## src/rtl/serial_sub8.sv

```systemverilog
// serial_sub8 -- bit-serial unsigned subtractor.
//   Computes a - b one bit per clock, LSB first, with a single full-subtractor
//   cell and a borrow flop. The result {borrow_out, difference} is handed back
//   through a start/busy/done handshake.
// Ports:
//   clk    rising-edge clock
//   rst_n  asynchronous active-low reset
//   start  request, only looked at while idle
//   a, b   minuend / subtrahend, captured on the accepting edge
//   busy   high whenever the engine is not idle
//   done   one-cycle pulse, diff is valid
//   diff   {borrow_out, a-b} == (a - b) mod 2^(WIDTH+1)

// One full-subtractor bit cell.
module serial_sub8_fs (
    input  logic a,
    input  logic b,
    input  logic bin,
    output logic d,
    output logic bout
);
    assign d    = a ^ b ^ bin;
    assign bout = (~a & b) | (~(a ^ b) & bin);
endmodule

module serial_sub8 #(
    parameter int WIDTH = 8
) (
    input  logic             clk,
    input  logic             rst_n,
    input  logic             start,
    input  logic [WIDTH-1:0] a,
    input  logic [WIDTH-1:0] b,
    output logic             busy,
    output logic             done,
    output logic [WIDTH:0]   diff
);
    localparam int CW = (WIDTH > 1) ? $clog2(WIDTH) : 1;

    typedef enum logic [1:0] {IDLE, RUN, DONE} state_t;

    state_t           state, state_nxt;
    logic [WIDTH-1:0] a_sr, b_sr;
    logic [WIDTH-2:0] res;        // result bits gathered so far, MSB = newest
    logic [WIDTH-1:0] shifted;    // res with the current bit pushed in on top
    logic [CW-1:0]    cnt;
    logic             br;
    logic             d_bit, br_nxt;
    logic             last;

    serial_sub8_fs u_fs (
        .a    (a_sr[0]),
        .b    (b_sr[0]),
        .bin  (br),
        .d    (d_bit),
        .bout (br_nxt)
    );

    assign shifted = {d_bit, res};
    // Counter is exactly wide enough for 0..WIDTH-1; leaving RUN at WIDTH-1
    // means it never has to wrap.
    assign last    = (cnt == CW'(WIDTH - 1));

    always_comb begin
        state_nxt = state;
        case (state)
            IDLE:    if (start) state_nxt = RUN;
            RUN:     if (last)  state_nxt = DONE;
            DONE:    state_nxt = IDLE;
            default: state_nxt = IDLE;
        endcase
    end

    always_ff @(posedge clk or negedge rst_n) begin
        if (!rst_n) begin
            state <= IDLE;
            busy  <= 1'b0;
            done  <= 1'b0;
        end else begin
            state <= state_nxt;
            busy  <= (state_nxt != IDLE);
            done  <= (state_nxt == DONE);
        end
    end

    always_ff @(posedge clk or negedge rst_n) begin
        if (!rst_n) begin
            a_sr <= '0;
            b_sr <= '0;
            res  <= '0;
            cnt  <= '0;
            br   <= 1'b0;
            diff <= '0;
        end else begin
            case (state)
                IDLE: if (start) begin
                    a_sr <= a;
                    b_sr <= b;
                    cnt  <= '0;
                    br   <= 1'b0;
                end
                RUN: begin
                    a_sr <= a_sr >> 1;
                    b_sr <= b_sr >> 1;
                    res  <= shifted[WIDTH-1:1];
                    br   <= br_nxt;
                    // diff is only touched on the final bit so it stays
                    // stable for the whole run.
                    if (last) diff <= {br_nxt, shifted};
                    else      cnt  <= cnt + CW'(1);
                end
                default: ;
            endcase
        end
    end
endmodule

```

## config.mk

```make
export PLATFORM = ihp-sg13g2
export DESIGN_NAME = serial_sub8
export DESIGN_NICKNAME = d
export VERILOG_FILES = /design/src/rtl/serial_sub8.sv
export SDC_FILE = /design/constraint.sdc
export NUM_CORES = 1
export LEC_CHECK = 0
export ABC_AREA = 1
export BUFFER_PORTS_ARGS = -buffer_cell sg13g2_buf_2
export CAP_MARGIN = 15
export CORE_MARGIN = 24
export CORE_UTILIZATION = 35
export CTS_CLUSTER_SIZE = 8
export DETAILED_ROUTE_END_ITERATION = 16
export HOLD_SLACK_MARGIN = 0.15
export PLACE_DENSITY = 0.53
export SLEW_MARGIN = 0
export SYNTH_ARGS = -nofsm -noshare
export SYNTH_HDL_FRONTEND = slang
export SYNTH_SLANG_ARGS = --single-unit
```

## constraint.sdc

```tcl
create_clock -name clk -period 1 [get_ports clk]
set_input_delay 0.1 -clock clk [delete_from_list [all_inputs] [get_ports clk]]
set_output_delay 0.1 -clock clk [all_outputs]
set_load 0.1 [all_outputs]
```

==> impl_results.rst, run 1 <==
.. list-table::
   :header-rows: 1

   * - Metric
     - Value
   * - Outcome
     - finished clean
   * - Core area
     - approximately 0.0085 mm2
   * - DRT iter0 DRCs
     - 60
   * - Number of antenna repair diodes
     - 0
   * - R2R Path Start
     - state[0]
   * - Well-Tap Cells
     - 0
   * - Post-CTS clock slew at the launch and capture registers of the worst setup and hold paths
     - around 0.04 ns
   * - Gr usage total
     - between 4 and 5%
   * - Max Clk Rate
     - 1069 MHz
   * - Period utilisation layout
     - just over 90%
   * - Post-Syn Area
     - between 0.003 and 0.004 mm2
   * - Initial antenna violation count
     - 0
   * - Critical path endpoint category
     - flip-flop
   * - Share of the core filled with cells in the final layout
     - between 40% and 50%
   * - Number of pins with negative max-slew slack in the final report
     - 0
   * - Cell Rows
     - 24
   * - Yosys cell types
     - 14
   * - Setup repair bufs after CTS
     - 0
   * - Via count of the first global-routing pass
     - 1525
   * - Slew HR
     - ~90%
   * - Fraction of Metal3 tracks used by global routing
     - slightly above 7%
   * - Pin count of the biggest net entering global routing
     - 9
   * - Area share of the largest cell type after synthesis
     - between 60% and 70%
   * - Number of nets still failing antenna checks after routing
     - 0
   * - Hold Path Cell Cnt
     - 2
   * - Number of clock sinks seen by CTS
     - 39
   * - Placed cell area
     - ~0.0035 mm2
   * - Number of buffers created by CTS
     - 9
   * - PwrDens
     - about 1600 mW/mm2
   * - Post-route cell area
     - 0.003950 mm2
   * - Clock root buffer master
     - sg13g2_buf_4
   * - Clock tree from TritonCTS
     - built
   * - Worst-case hold path end point
     - res[5]
   * - Die X-Extent
     - approximately 140 um
   * - Post-synthesis instance total
     - 190
   * - Transition time at the pin with the least slew margin
     - approximately 0.22 ns
   * - Remaining design rule violation count
     - 0
   * - Net count after synthesis
     - 209
   * - Setup Crit Path Kind
     - in2reg
   * - Main area contributors after synthesis
     - sg13g2_dfrbpq_1 61%, sg13g2_nand2_1 12%, sg13g2_o21ai_1 9.0%
   * - Metal2 Usage GRT
     - 10.54%
   * - Reported max-cap violation count
     - 0
   * - Hold Fails Final Rpt
     - 0
   * - Launch point of the worst hold path
     - res[5]
   * - Total detailed-routing wirelength
     - around 5700 um
   * - Crit path DAT
     - approximately 1.0 ns
   * - Height of the chip
     - around 140 um
   * - Metal4 Resource Use GR
     - 0%
   * - Grt peak-use layer
     - Metal2
   * - Depth of the worst register-to-register path
     - 6
   * - VDD IR-drop max
     - between 7000 and 8000 uV
   * - Synthesis-to-layout area growth
     - 26.72%
   * - Post-synthesis xor/xnor area fraction
     - 0%
   * - Hold_ws
     - about 0.3 ns
   * - Compound-gate portion of the synthesized area
     - between 10% and 20%
   * - Final RePlAce weighted congestion
     - 0.4774
   * - HP Class
     - reg2reg
   * - Global-route wire length before repair
     - roughly 9400 um
   * - Dominant combinational cell family by area after synthesis
     - simple AND/OR/NAND/NOR gates
   * - Number of ports placed on the die boundary
     - 30
   * - RSZ-0062 raised after global routing
     - no
   * - Total gr overflow
     - 0
   * - Post-layout minimum cycle time
     - around 0.94 ns
   * - Number of vias after detailed routing
     - 1407
   * - Mean number of vias per cell
     - ~5.3
   * - Half-perimeter wire length after placement
     - roughly 4200 um
   * - Pre-antenna DRT Iters
     - 4
   * - Filler Cells Inserted
     - 514
   * - CTS Buffer Depth
     - 2
   * - Number of H-tree levels
     - 3
   * - Number of failing setup endpoints in the final timing report
     - 0
   * - Number of synthesized register bits
     - 39
   * - Setup crit start kind
     - primary input
   * - Number of nets in the layout
     - between 200 and 300
   * - Post-synthesis share of cell area spent on and, or, nand and nor gates
     - between 10% and 20%
   * - Clock skew
     - around 0.0061 ns
   * - RR Endpoint
     - a_sr[5]
   * - Largest driver fanout on the critical path
     - 8
   * - Ratio of cells with drive above 1 in the final layout
     - a little under a fifth
   * - Routed length per instance
     - ~21 um
   * - Mux share of post-synthesis cell area
     - 0%
   * - Pins over their fanout limit
     - 0
   * - Port Buffers
     - 29
   * - Required time at the endpoint of the critical path
     - 1.10 ns
   * - R2R setup slack
     - between 0.1 and 0.15 ns
   * - Effective utilization at floorplan
     - between 30% and 40%
   * - Most common cell after layout, fill and taps aside
     - sg13g2_nand2_1
   * - Commonest cells after routing, fill and taps aside
     - 53 x sg13g2_nand2_1, 37 x sg13g2_dfrbpq_1, 32 x sg13g2_buf_2
   * - Area leader, netlist
     - sg13g2_dfrbpq_1
   * - Die area
     - just over 0.02 mm2
   * - Total of warnings raised by yosys
     - 1
   * - Setup TNS Final
     - 0 ns
   * - Average footprint of a synthesized cell
     - 16.41 um2
   * - Share of synthesized area occupied by flip-flops and latches
     - 61.29%
   * - Clock latency reported for the late side of the worst-skew pair
     - 0.23 ns
   * - Static leakage power
     - 309.5 nW
[state kept, by name, indices dropped and copies added (netlist names)]
name,flops
diff,9
br,1
busy,1
res,7
a_sr,8
cnt,3
state,1
done,1
b_sr,8
[what timing repair did]
item	CTS	global route
hold buffers	18	0
resized for setup	0	1
hold endpoints to repair	21	0
endpoints found under the setup margin	0	2
[critical path: stages]
cell	delay (ns)
sg13g2_dlygate4sd3_1	0.34
sg13g2_buf_2	0.09
sg13g2_nand2_2	0.08
sg13g2_nand2_1	0.08
sg13g2_buf_1	0.17
sg13g2_nand3_1	0.12
sg13g2_o21ai_1	0.05
[worst max-delay path by stage]
| stage | from | endpoint | slack (ns) | cells past startpoint |
|---|---|---|---|---|
| floorplan | done | a_sr[0] | 0.09 | 6 |
| global placement | state[0] | a_sr[5] | 0.12 | 6 |
| detailed placement | state[0] | a_sr[5] | 0.09 | 6 |
| CTS | state[0] | a_sr[5] | 0.08 | 6 |
| global route | start | a_sr[5] | 0.02 | 7 |
| finish | start | a_sr[5] | 0.06 | 7 |
[cells in the mapped netlist]
master,instances
sg13g2_nand3_1,4
sg13g2_inv_1,16
sg13g2_buf_2,4
sg13g2_nand2_1,53
sg13g2_nand2_2,3
sg13g2_a21oi_1,15
sg13g2_nor2b_2,1
sg13g2_nor2_1,16
sg13g2_buf_1,2
sg13g2_o21ai_1,31
sg13g2_buf_4,2
sg13g2_dfrbpq_1,39
sg13g2_nand2b_1,2
sg13g2_inv_4,2
[metrics by stage]
stage          instances  worst slack (ns)  power (mW)
2_1_floorplan        190           0.08580       4.897
3_3_place_gp         233            0.1236       5.404
3_5_place_dp         233           0.08690       5.410
4_1_cts              267           0.07801       6.221
5_1_grt              267           0.01878       6.575
6_report             267           0.06452       6.170
[cells by family (layout without fill, tap and decap cells)]
| family | count (synthesis) | in the layout |
|---|---|---|
| DFF | 39 | 39 |
| buffers and inverters | 26 | 103 |
| AOI/OAI and AO/OA | 46 | 46 |
| and+or+nand+nor | 79 | 79 |
[power by group]
group / switching [mW] / total (mW) / internal [mW]
logic: 1.45 / 2.08 / 0.630
registers: 0.230 / 3.33 / 3.10
clock network: 0.359 / 0.759 / 0.400
total: 2.04 / 6.17 / 4.13
[per-layer routing]
| metal | vias up | wire [um] |
|---|---|---|
| Metal3 | 8 | 2545 |
| Metal2 | 614 | 3141 |
| Metal1 | 785 | - |
| Metal4 | 0 | 20 |
| Metal5 | - | 0 |
[cell type report]
type                            count  area, um2  share of cell area, %
Sequential cell                    39       1914                  48.46
Multi-Input combinational cell    125       1018                  25.77
Timing Repair Buffer               69      729.4                  18.47
Clock buffer                       15      174.2                  4.410
Inverter                           18      108.9                  2.756
Clock inverter                      1      5.443                 0.1378
(Power assumes the default switching activity.)
==> run 2, diff against run 1 <==
- CTS_BUF_LIST: unset -> sg13g2_buf_4 sg13g2_buf_8 sg13g2_buf_16
- SLEW_MARGIN: 0 -> 20
==> run 2 against run 1 <==
  * Critical path depth unchanged
  * Combinational power is essentially flat
  * Register-to-register slack is essentially flat
  * Die area stayed put
  * Clock-buffer cell count decreased by 6
  * Highest routed layer unchanged
  * Critical path type unchanged
==> impl_results.rst, run 2 (synthesis results as in run 1) <==
.. list-table::
   :header-rows: 1

   * - Metric
     - Value
   * - Number of H-tree levels
     - 3 (unchanged)
   * - Clock root buffer master
     - sg13g2_buf_4
   * - Remaining design rule violation count
     - 0 (unchanged)
   * - Static leakage power
     - 310.0 nW (+0.16%)
   * - Most common cell after layout, fill and taps aside
     - sg13g2_nand2_1
   * - Crit path DAT
     - 1.02 ns (about the same)
   * - Hold Fails Final Rpt
     - 0 (unchanged)
   * - Share of the core filled with cells in the final layout
     - 46.15% (-0.13 points)
   * - Launch point of the worst hold path
     - res[5]
   * - Reported max-cap violation count
     - 0 (unchanged)
   * - Slew HR
     - 91.17% (about the same)
   * - Ratio of cells with drive above 1 in the final layout
     - 18.73% (unchanged)
   * - Clock share of power
     - 11.7% (-0.6 points)
   * - R2R Path Start
     - state[0]
   * - Max Clk Rate
     - 1091 MHz (+2.1%)
   * - Initial antenna violation count
     - 0 (unchanged)
   * - Sw Ratio
     - 33.39% (+0.29 points)
   * - Number of ports placed on the die boundary
     - 30 (unchanged)
   * - Required time at the endpoint of the critical path
     - 1.10 ns (about the same)
   * - Clock latency reported for the late side of the worst-skew pair
     - 0.23 ns (about the same)
   * - Setup crit start kind
     - primary input
   * - Die area
     - 0.02027 mm2 (unchanged)
   * - RSZ-0062 raised after global routing
     - no
   * - Crit path max-delay cell type
     - sg13g2_dlygate4sd3_1
   * - Post-layout minimum cycle time
     - 0.9166 ns (-0.01886 ns)
   * - Transition time at the pin with the least slew margin
     - 0.2214 ns (-0.001330 ns)
   * - Post-route cell area
     - 0.003939 mm2 (-0.28%)
   * - Number of pins with negative max-slew slack in the final report
     - 0 (unchanged)
   * - Hold_ws
     - 0.2946 ns (+0.0001840 ns)
   * - Mean number of vias per cell
     - 5.363 (+1.8%)
   * - Setup Crit Path Kind
     - in2reg
   * - Largest registers
     - diff (9), a_sr (8), b_sr (8)
   * - Fraction of power consumed by combinational cells
     - 34.0% (+0.2 points)
   * - Gr usage total
     - 4.303% (unchanged)
   * - Core area
     - 0.008535 mm2 (unchanged)
   * - Internal cell power
     - 4.078 mW (-1.2%)
   * - Number of nets in the layout
     - 281 (unchanged)
   * - Outcome
     - finished clean
   * - Well-Tap Cells
     - 0 (unchanged)
   * - HP Class
     - reg2reg
   * - Placed cell area
     - 0.003475 mm2 (unchanged)
   * - Area taken by multi-input logic gates
     - 0.001018 mm2 (unchanged)
   * - Setup TNS Final
     - 0 ns (unchanged)
   * - Cell-by-cell listing of the critical path
     - dlygate4sd3_1 -> buf_2 -> nand2_2 -> nand2_1 -> buf_1 -> nand3_1 -> o21ai_1
   * - Wire length on Metal2
     - 3096 um (-1.4%)
   * - Number of clock sinks seen by CTS
     - 39 (unchanged)
   * - Pre-antenna DRT Iters
     - 4 (unchanged)
   * - Depth of the worst register-to-register path
     - 6 (unchanged)
   * - Setup repair bufs after CTS
     - 0 (unchanged)
   * - Switching power
     - 2.044 mW (about the same)
   * - Pin count of the biggest net entering global routing
     - 9 (unchanged)
   * - Routed length per instance
     - 21.25 um (-0.54%)
   * - Total power
     - 6.123 mW (-0.77%)
   * - Effective utilization at floorplan
     - 36.52% (unchanged)
   * - Number of failing setup endpoints in the final timing report
     - 0 (unchanged)
   * - R2R setup slack
     - 0.11 ns (about the same)
   * - DRT iter0 DRCs
     - 68 (+13%)
   * - Critical path endpoint category
     - flip-flop
   * - Port Buffers
     - 29 (unchanged)
   * - Wire length on Metal3
     - 2557 um (+0.47%)
   * - Total Metal4 wirelength after detailed routing
     - 21 um (+5.0%)
   * - VDD IR-drop max
     - 8752 uV (+14%)
   * - Largest register by flop count
     - diff
   * - Number of nets still failing antenna checks after routing
     - 0 (unchanged)
   * - CTS Buffer Depth
     - 2 (unchanged)
   * - Height of the chip
     - 142.4 um (unchanged)
   * - Half-perimeter wire length after placement
     - 4201 um (unchanged)
   * - Number of antenna repair diodes
     - 0 (unchanged)
   * - Final RePlAce weighted congestion
     - 0.4774 (unchanged)
   * - Pins over their fanout limit
     - 0 (unchanged)
   * - Total detailed-routing wirelength
     - 5675 um (-0.54%)
   * - PwrDens
     - 1554 mW/mm2 (-0.49%)
   * - Largest driver fanout on the critical path
     - 8 (unchanged)
   * - Combined flip-flop and latch cell area
     - 0.001914 mm2 (unchanged)
   * - Sequential Power Share
     - 54.3% (+0.4 points)
   * - Filler Cells Inserted
     - 515 (+0.19%)
   * - Worst stage delay on the critical path
     - 0.34 ns (about the same)
   * - Die X-Extent
     - 142.4 um (unchanged)
   * - Number of vias after detailed routing
     - 1432 (+1.8%)
   * - Worst-case hold path end point
     - res[5]
   * - Largest register FFs
     - 9 (unchanged)
   * - Clock skew
     - 0.006642 ns (+0.0005831 ns)
   * - Hold Path Cell Cnt
     - 2 (unchanged)
   * - Number of buffers created by CTS
     - 9 (unchanged)
   * - Period utilisation layout
     - 91.66% (-1.9 points)
   * - Via count of the first global-routing pass
     - 1532 (+0.46%)
   * - Cell Rows
     - 24 (unchanged)
   * - Global-route wire length before repair
     - 9360 um (unchanged)
   * - Commonest cells after routing, fill and taps aside
     - 53 x sg13g2_nand2_1, 37 x sg13g2_dfrbpq_1, 32 x sg13g2_buf_2
   * - RR Endpoint
     - a_sr[5]
   * - Clock tree from TritonCTS
     - built
   * - Synthesis-to-layout area growth
     - 26.37%
   * - Post-CTS clock slew at the launch and capture registers of the worst setup and hold paths
     - 0.04 ns (about the same)
   * - Total gr overflow
     - 0 (unchanged)
==> run 2: cell types whose count changed in the layout (fill, tap and decap cells not counted), sizes merged <==
cell,previous run,this run
buf,66,60
inv,19,25
==> run 2: per-stage QoR <==
step / worst slack, ns / std cells
after global routing: 0.02127 / 267
after global placement: 0.1236 / 233
after floorplan: 0.08580 / 190
after CTS: 0.07787 / 267
final: 0.08337 / 267
after detailed placement: 0.08690 / 233
==> run 2: worst max-delay path: cells and delay by family <==
family | cells | cell delay [ns]
buf+inv | 3 | 0.60
compound gates | 1 | 0.05
simple gates | 3 | 0.27
==> run 2: final cells by class <==
class                      count  area share, %
timing repair buffer          69          18.52
inverter                      18          2.764
sequential                    39          48.60
clock inverter                 7         0.9673
multi-input combinational    125          25.84
clock buffer                   9          3.316
==> run 2: how the worst max path moves through the flow <==
stage | startpoint | to | cells past startpoint
final | start | a_sr[5] | 7
after global placement | state[0] | a_sr[5] | 6
after detailed placement | state[0] | a_sr[5] | 6
after floorplan | done | a_sr[0] | 6
after global routing | start | a_sr[5] | 7
after CTS | state[0] | a_sr[5] | 6
==> run 2: power groups by stage <==
stage / Sequential (mW) / Combinational, mW / Clock (mW)
after floorplan: 3.87 / 1.02 / 0
after global placement: 3.36 / 2.05 / 0
after detailed placement: 3.36 / 2.05 / 0
after CTS: 3.33 / 2.11 / 0.739
after global routing: 3.39 / 2.33 / 0.812
final: 3.33 / 2.08 / 0.717
==> run 2: what timing repair did <==
item	4_1_cts	5_1_grt
hold endpoints to repair	21	0
gates resized for setup	0	1
hold buffers	18	0
setup endpoints to repair	0	2
==> run 2: per-layer routing <==
layer   vias to the layer above  share of wire, %  GRT usage (%)
Metal5                        -                 0              0
Metal4                        0              0.37              0
Metal2                      632                55          10.54
Metal1                      788                 -              -
Metal3                       12                45          7.064
==> run 3, diff against run 2 <==
- GPL_TIMING_DRIVEN: unset -> 0
- REMOVE_ABC_BUFFERS: unset -> 1
==> run 3 against run 2 <==
  * Total power increased by 3.7%
  * Clock skew decreased by 0.0028 ns
  * Utilization increased by 0.98 points
  * Cell count decreased by 0.75%
  * Global-route usage decreased by 0.13 points
  * Die area unchanged
  * Final area increased by 2.1%
  * Register-to-register slack got worse by 0.05 ns
  * Clock power decreased by 5.4%
  * Worst hold slack got worse by 0.075 ns
==> impl_results.rst, run 3 (synthesis results as in run 1) <==
.. list-table::
   :header-rows: 1

   * - Metric
     - Value
   * - Outcome
     - finished clean
   * - Largest registers
     - diff (9), a_sr (8), b_sr (8)
   * - Commonest cells after routing, fill and taps aside
     - 52 x sg13g2_nand2_1, 37 x sg13g2_dfrbpq_1, 32 x sg13g2_buf_2
   * - Effective utilization at floorplan
     - 36.52% (unchanged)
   * - Filler Cells Inserted
     - 534 (+3.7%)
   * - Global-route wire length before repair
     - 9072 um (-3.1%)
   * - Via count of the first global-routing pass
     - 1438 (-6.1%)
   * - Period utilisation layout
     - 93.88% (+2.2 points)
   * - HP Class
     - in2async
   * - VDD IR-drop max
     - 7840 uV (-10%)
   * - Share of the core filled with cells in the final layout
     - 47.13% (+0.98 points)
   * - Height of the chip
     - 142.4 um (unchanged)
   * - Critical path endpoint category
     - flip-flop
   * - Largest driver fanout on the critical path
     - 8 (unchanged)
   * - Instance count after placement with tap cells included
     - 232 (-0.43%)
   * - Setup crit start kind
     - flip-flop
   * - Cell-by-cell listing of the critical path
     - inv_4 -> nand2_2 -> buf_8 -> inv_4 -> buf_8 -> nand2_2 -> buf_8 -> buf_8 -> inv_4 -> nand2_1 -> nand2_1
   * - Wire length on Metal2
     - 3302 um (+6.7%)
   * - Setup Crit Path Kind
     - reg2reg
   * - Initial antenna violation count
     - 0 (unchanged)
   * - Number of nets still failing antenna checks after routing
     - 0 (unchanged)
   * - Crit path max-delay cell type
     - sg13g2_dfrbpq_2
   * - Static leakage power
     - 301.4 nW (-2.8%)
   * - Number of buffers created by CTS
     - 9 (unchanged)
   * - Area taken by multi-input logic gates
     - 0.001022 mm2 (+0.36%)
   * - RSZ-0062 raised after global routing
     - yes
   * - Worst-case setup margin in the final layout
     - 0.06125 ns (-0.02213 ns)
   * - Pre-antenna DRT Iters
     - 4 (unchanged)
   * - Total Metal4 wirelength after detailed routing
     - 49 um (+130%)
   * - Cell repeated most along the worst path
     - sg13g2_buf_8
   * - Number of antenna repair diodes
     - 0 (unchanged)
   * - Number of buffer and inverter stages on the critical path
     - 7 (+4)
   * - Number of failing setup endpoints in the final timing report
     - 0 (unchanged)
   * - R2R setup slack
     - 0.06 ns (-0.05 ns)
   * - Die X-Extent
     - 142.4 um (unchanged)
   * - Reported max-cap violation count
     - 0 (unchanged)
   * - Mean number of vias per cell
     - 5.253 (-2.1%)
   * - Post-CTS clock slew at the launch and capture registers of the worst setup and hold paths
     - 0.04 ns (about the same)
   * - CTS Buffer Depth
     - 2 (unchanged)
   * - Most common cell after layout, fill and taps aside
     - sg13g2_nand2_1
   * - Combined flip-flop and latch cell area
     - 0.001914 mm2 (unchanged)
   * - Slew HR
     - 90.51% (-0.66 points)
   * - Half-perimeter wire length after placement
     - 4320 um (+2.8%)
   * - Worst stage delay on the critical path
     - 0.19 ns (-0.15 ns)
   * - Placed cell area
     - 0.003453 mm2 (-0.63%)
   * - Cell Rows
     - 24 (unchanged)
   * - Hold_ws
     - 0.2193 ns (-0.07529 ns)
   * - Top cell family by delay on the critical path
     - buffers and inverters
   * - Largest register by flop count
     - diff
   * - Number of H-tree levels
     - 3 (unchanged)
   * - Port Buffers
     - 29 (unchanged)
   * - Max Clk Rate
     - 1065 MHz (-2.4%)
   * - Number of nets in the layout
     - 285 (+1.4%)
   * - Post-route cell area
     - 0.004023 mm2 (+2.1%)
   * - Number of pins with negative max-slew slack in the final report
     - 0 (unchanged)
   * - R2R Path Start
     - done
   * - Clock tree from TritonCTS
     - built
   * - Synthesis-to-layout area growth
     - 29.05%
   * - Ratio of cells with drive above 1 in the final layout
     - 22.26% (+3.5 points)
   * - Total detailed-routing wirelength
     - 5890 um (+3.8%)
   * - RR Endpoint
     - diff[8]
   * - DRT iter0 DRCs
     - 71 (+4.4%)
   * - Depth of the worst register-to-register path
     - 11 (+5)
   * - Remaining design rule violation count
     - 0 (unchanged)
   * - Setup TNS Final
     - 0 ns (unchanged)
   * - Number of clock sinks seen by CTS
     - 39 (unchanged)
   * - Crit path DAT
     - 1.05 ns (+0.03 ns)
   * - Hold Fails Final Rpt
     - 0 (unchanged)
   * - Routed length per instance
     - 22.23 um (+4.6%)
   * - PwrDens
     - 1578 mW/mm2 (+1.5%)
   * - Number of ports placed on the die boundary
     - 30 (unchanged)
   * - Largest register FFs
     - 9 (unchanged)
   * - Total power
     - 6.347 mW (+3.7%)
   * - Pin count of the biggest net entering global routing
     - 9 (unchanged)
   * - Pins over their fanout limit
     - 0 (unchanged)
   * - Final RePlAce weighted congestion
     - 0.4801 (+0.57%)
   * - Well-Tap Cells
     - 0 (unchanged)
   * - Clock root buffer master
     - sg13g2_buf_4
   * - Clock skew
     - 0.003877 ns (-0.002765 ns)
   * - Clock latency reported for the late side of the worst-skew pair
     - 0.23 ns (about the same)
   * - Wire length on Metal3
     - 2512 um (-1.8%)
   * - Required time at the endpoint of the critical path
     - 1.11 ns (about the same)
   * - Gr usage total
     - 4.172% (-0.13 points)
   * - Crit path launch
     - done
   * - Number of standard cells in the layout, taps in and fillers out
     - 265 (-0.75%)
   * - Post-layout minimum cycle time
     - 0.9388 ns (+0.02213 ns)
   * - Die area
     - 0.02027 mm2 (unchanged)
   * - Transition time at the pin with the least slew margin
     - 0.2379 ns (+0.01655 ns)
   * - Number of vias after detailed routing
     - 1392 (-2.8%)
   * - Worst setup slack after placement
     - -0.6574 ns (-0.7443 ns)
   * - Total gr overflow
     - 0 (unchanged)
   * - Core area
     - 0.008535 mm2 (unchanged)
-- run 3: routing by layer --
layer	up-vias	GRT usage (%)	share of wire (%)
Metal1	786	-	-
Metal4	2	0	0.83
Metal5	-	0	0.41
Metal2	589	10.67	56
Metal3	15	6.498	43
-- run 3: area by class of cell --
class                   instances  share of cell area [%]
flip-flops and latches         39                   47.59
multi-input cells             125                   25.39
clock inverters                 1                  0.1353
clock buffers                   9                   3.248
repair buffers                 73                   20.79
inverters                      18                   2.842
-- run 3: timing repair --
item / 4_1_cts / 5_1_grt
hold buffers: 17 / 0
setup buffers: 4 / 3
resized for setup: 19 / 9
endpoints found under the setup margin: 36 / 18
endpoints found under the hold margin: 18 / 0
pin swaps: 2 / 0
-- run 3: worst max path at each step --
stage	endpoint	slack, ns	depth (start not counted)
3_5_place_dp	diff[8]	-0.66	12
2_1_floorplan	cnt[1]	-0.40	6
6_report	diff[8]	0.06	11
4_1_cts	a_sr[5]	0.007	7
3_3_place_gp	a_sr[6]	-0.47	4
5_1_grt	b_sr[2]	-0.01	8
-- run 3: where the power goes --
group	switching, mW	internal, mW
combinational	1.53	0.818
clock	0.345	0.333
sequential	0.223	3.10
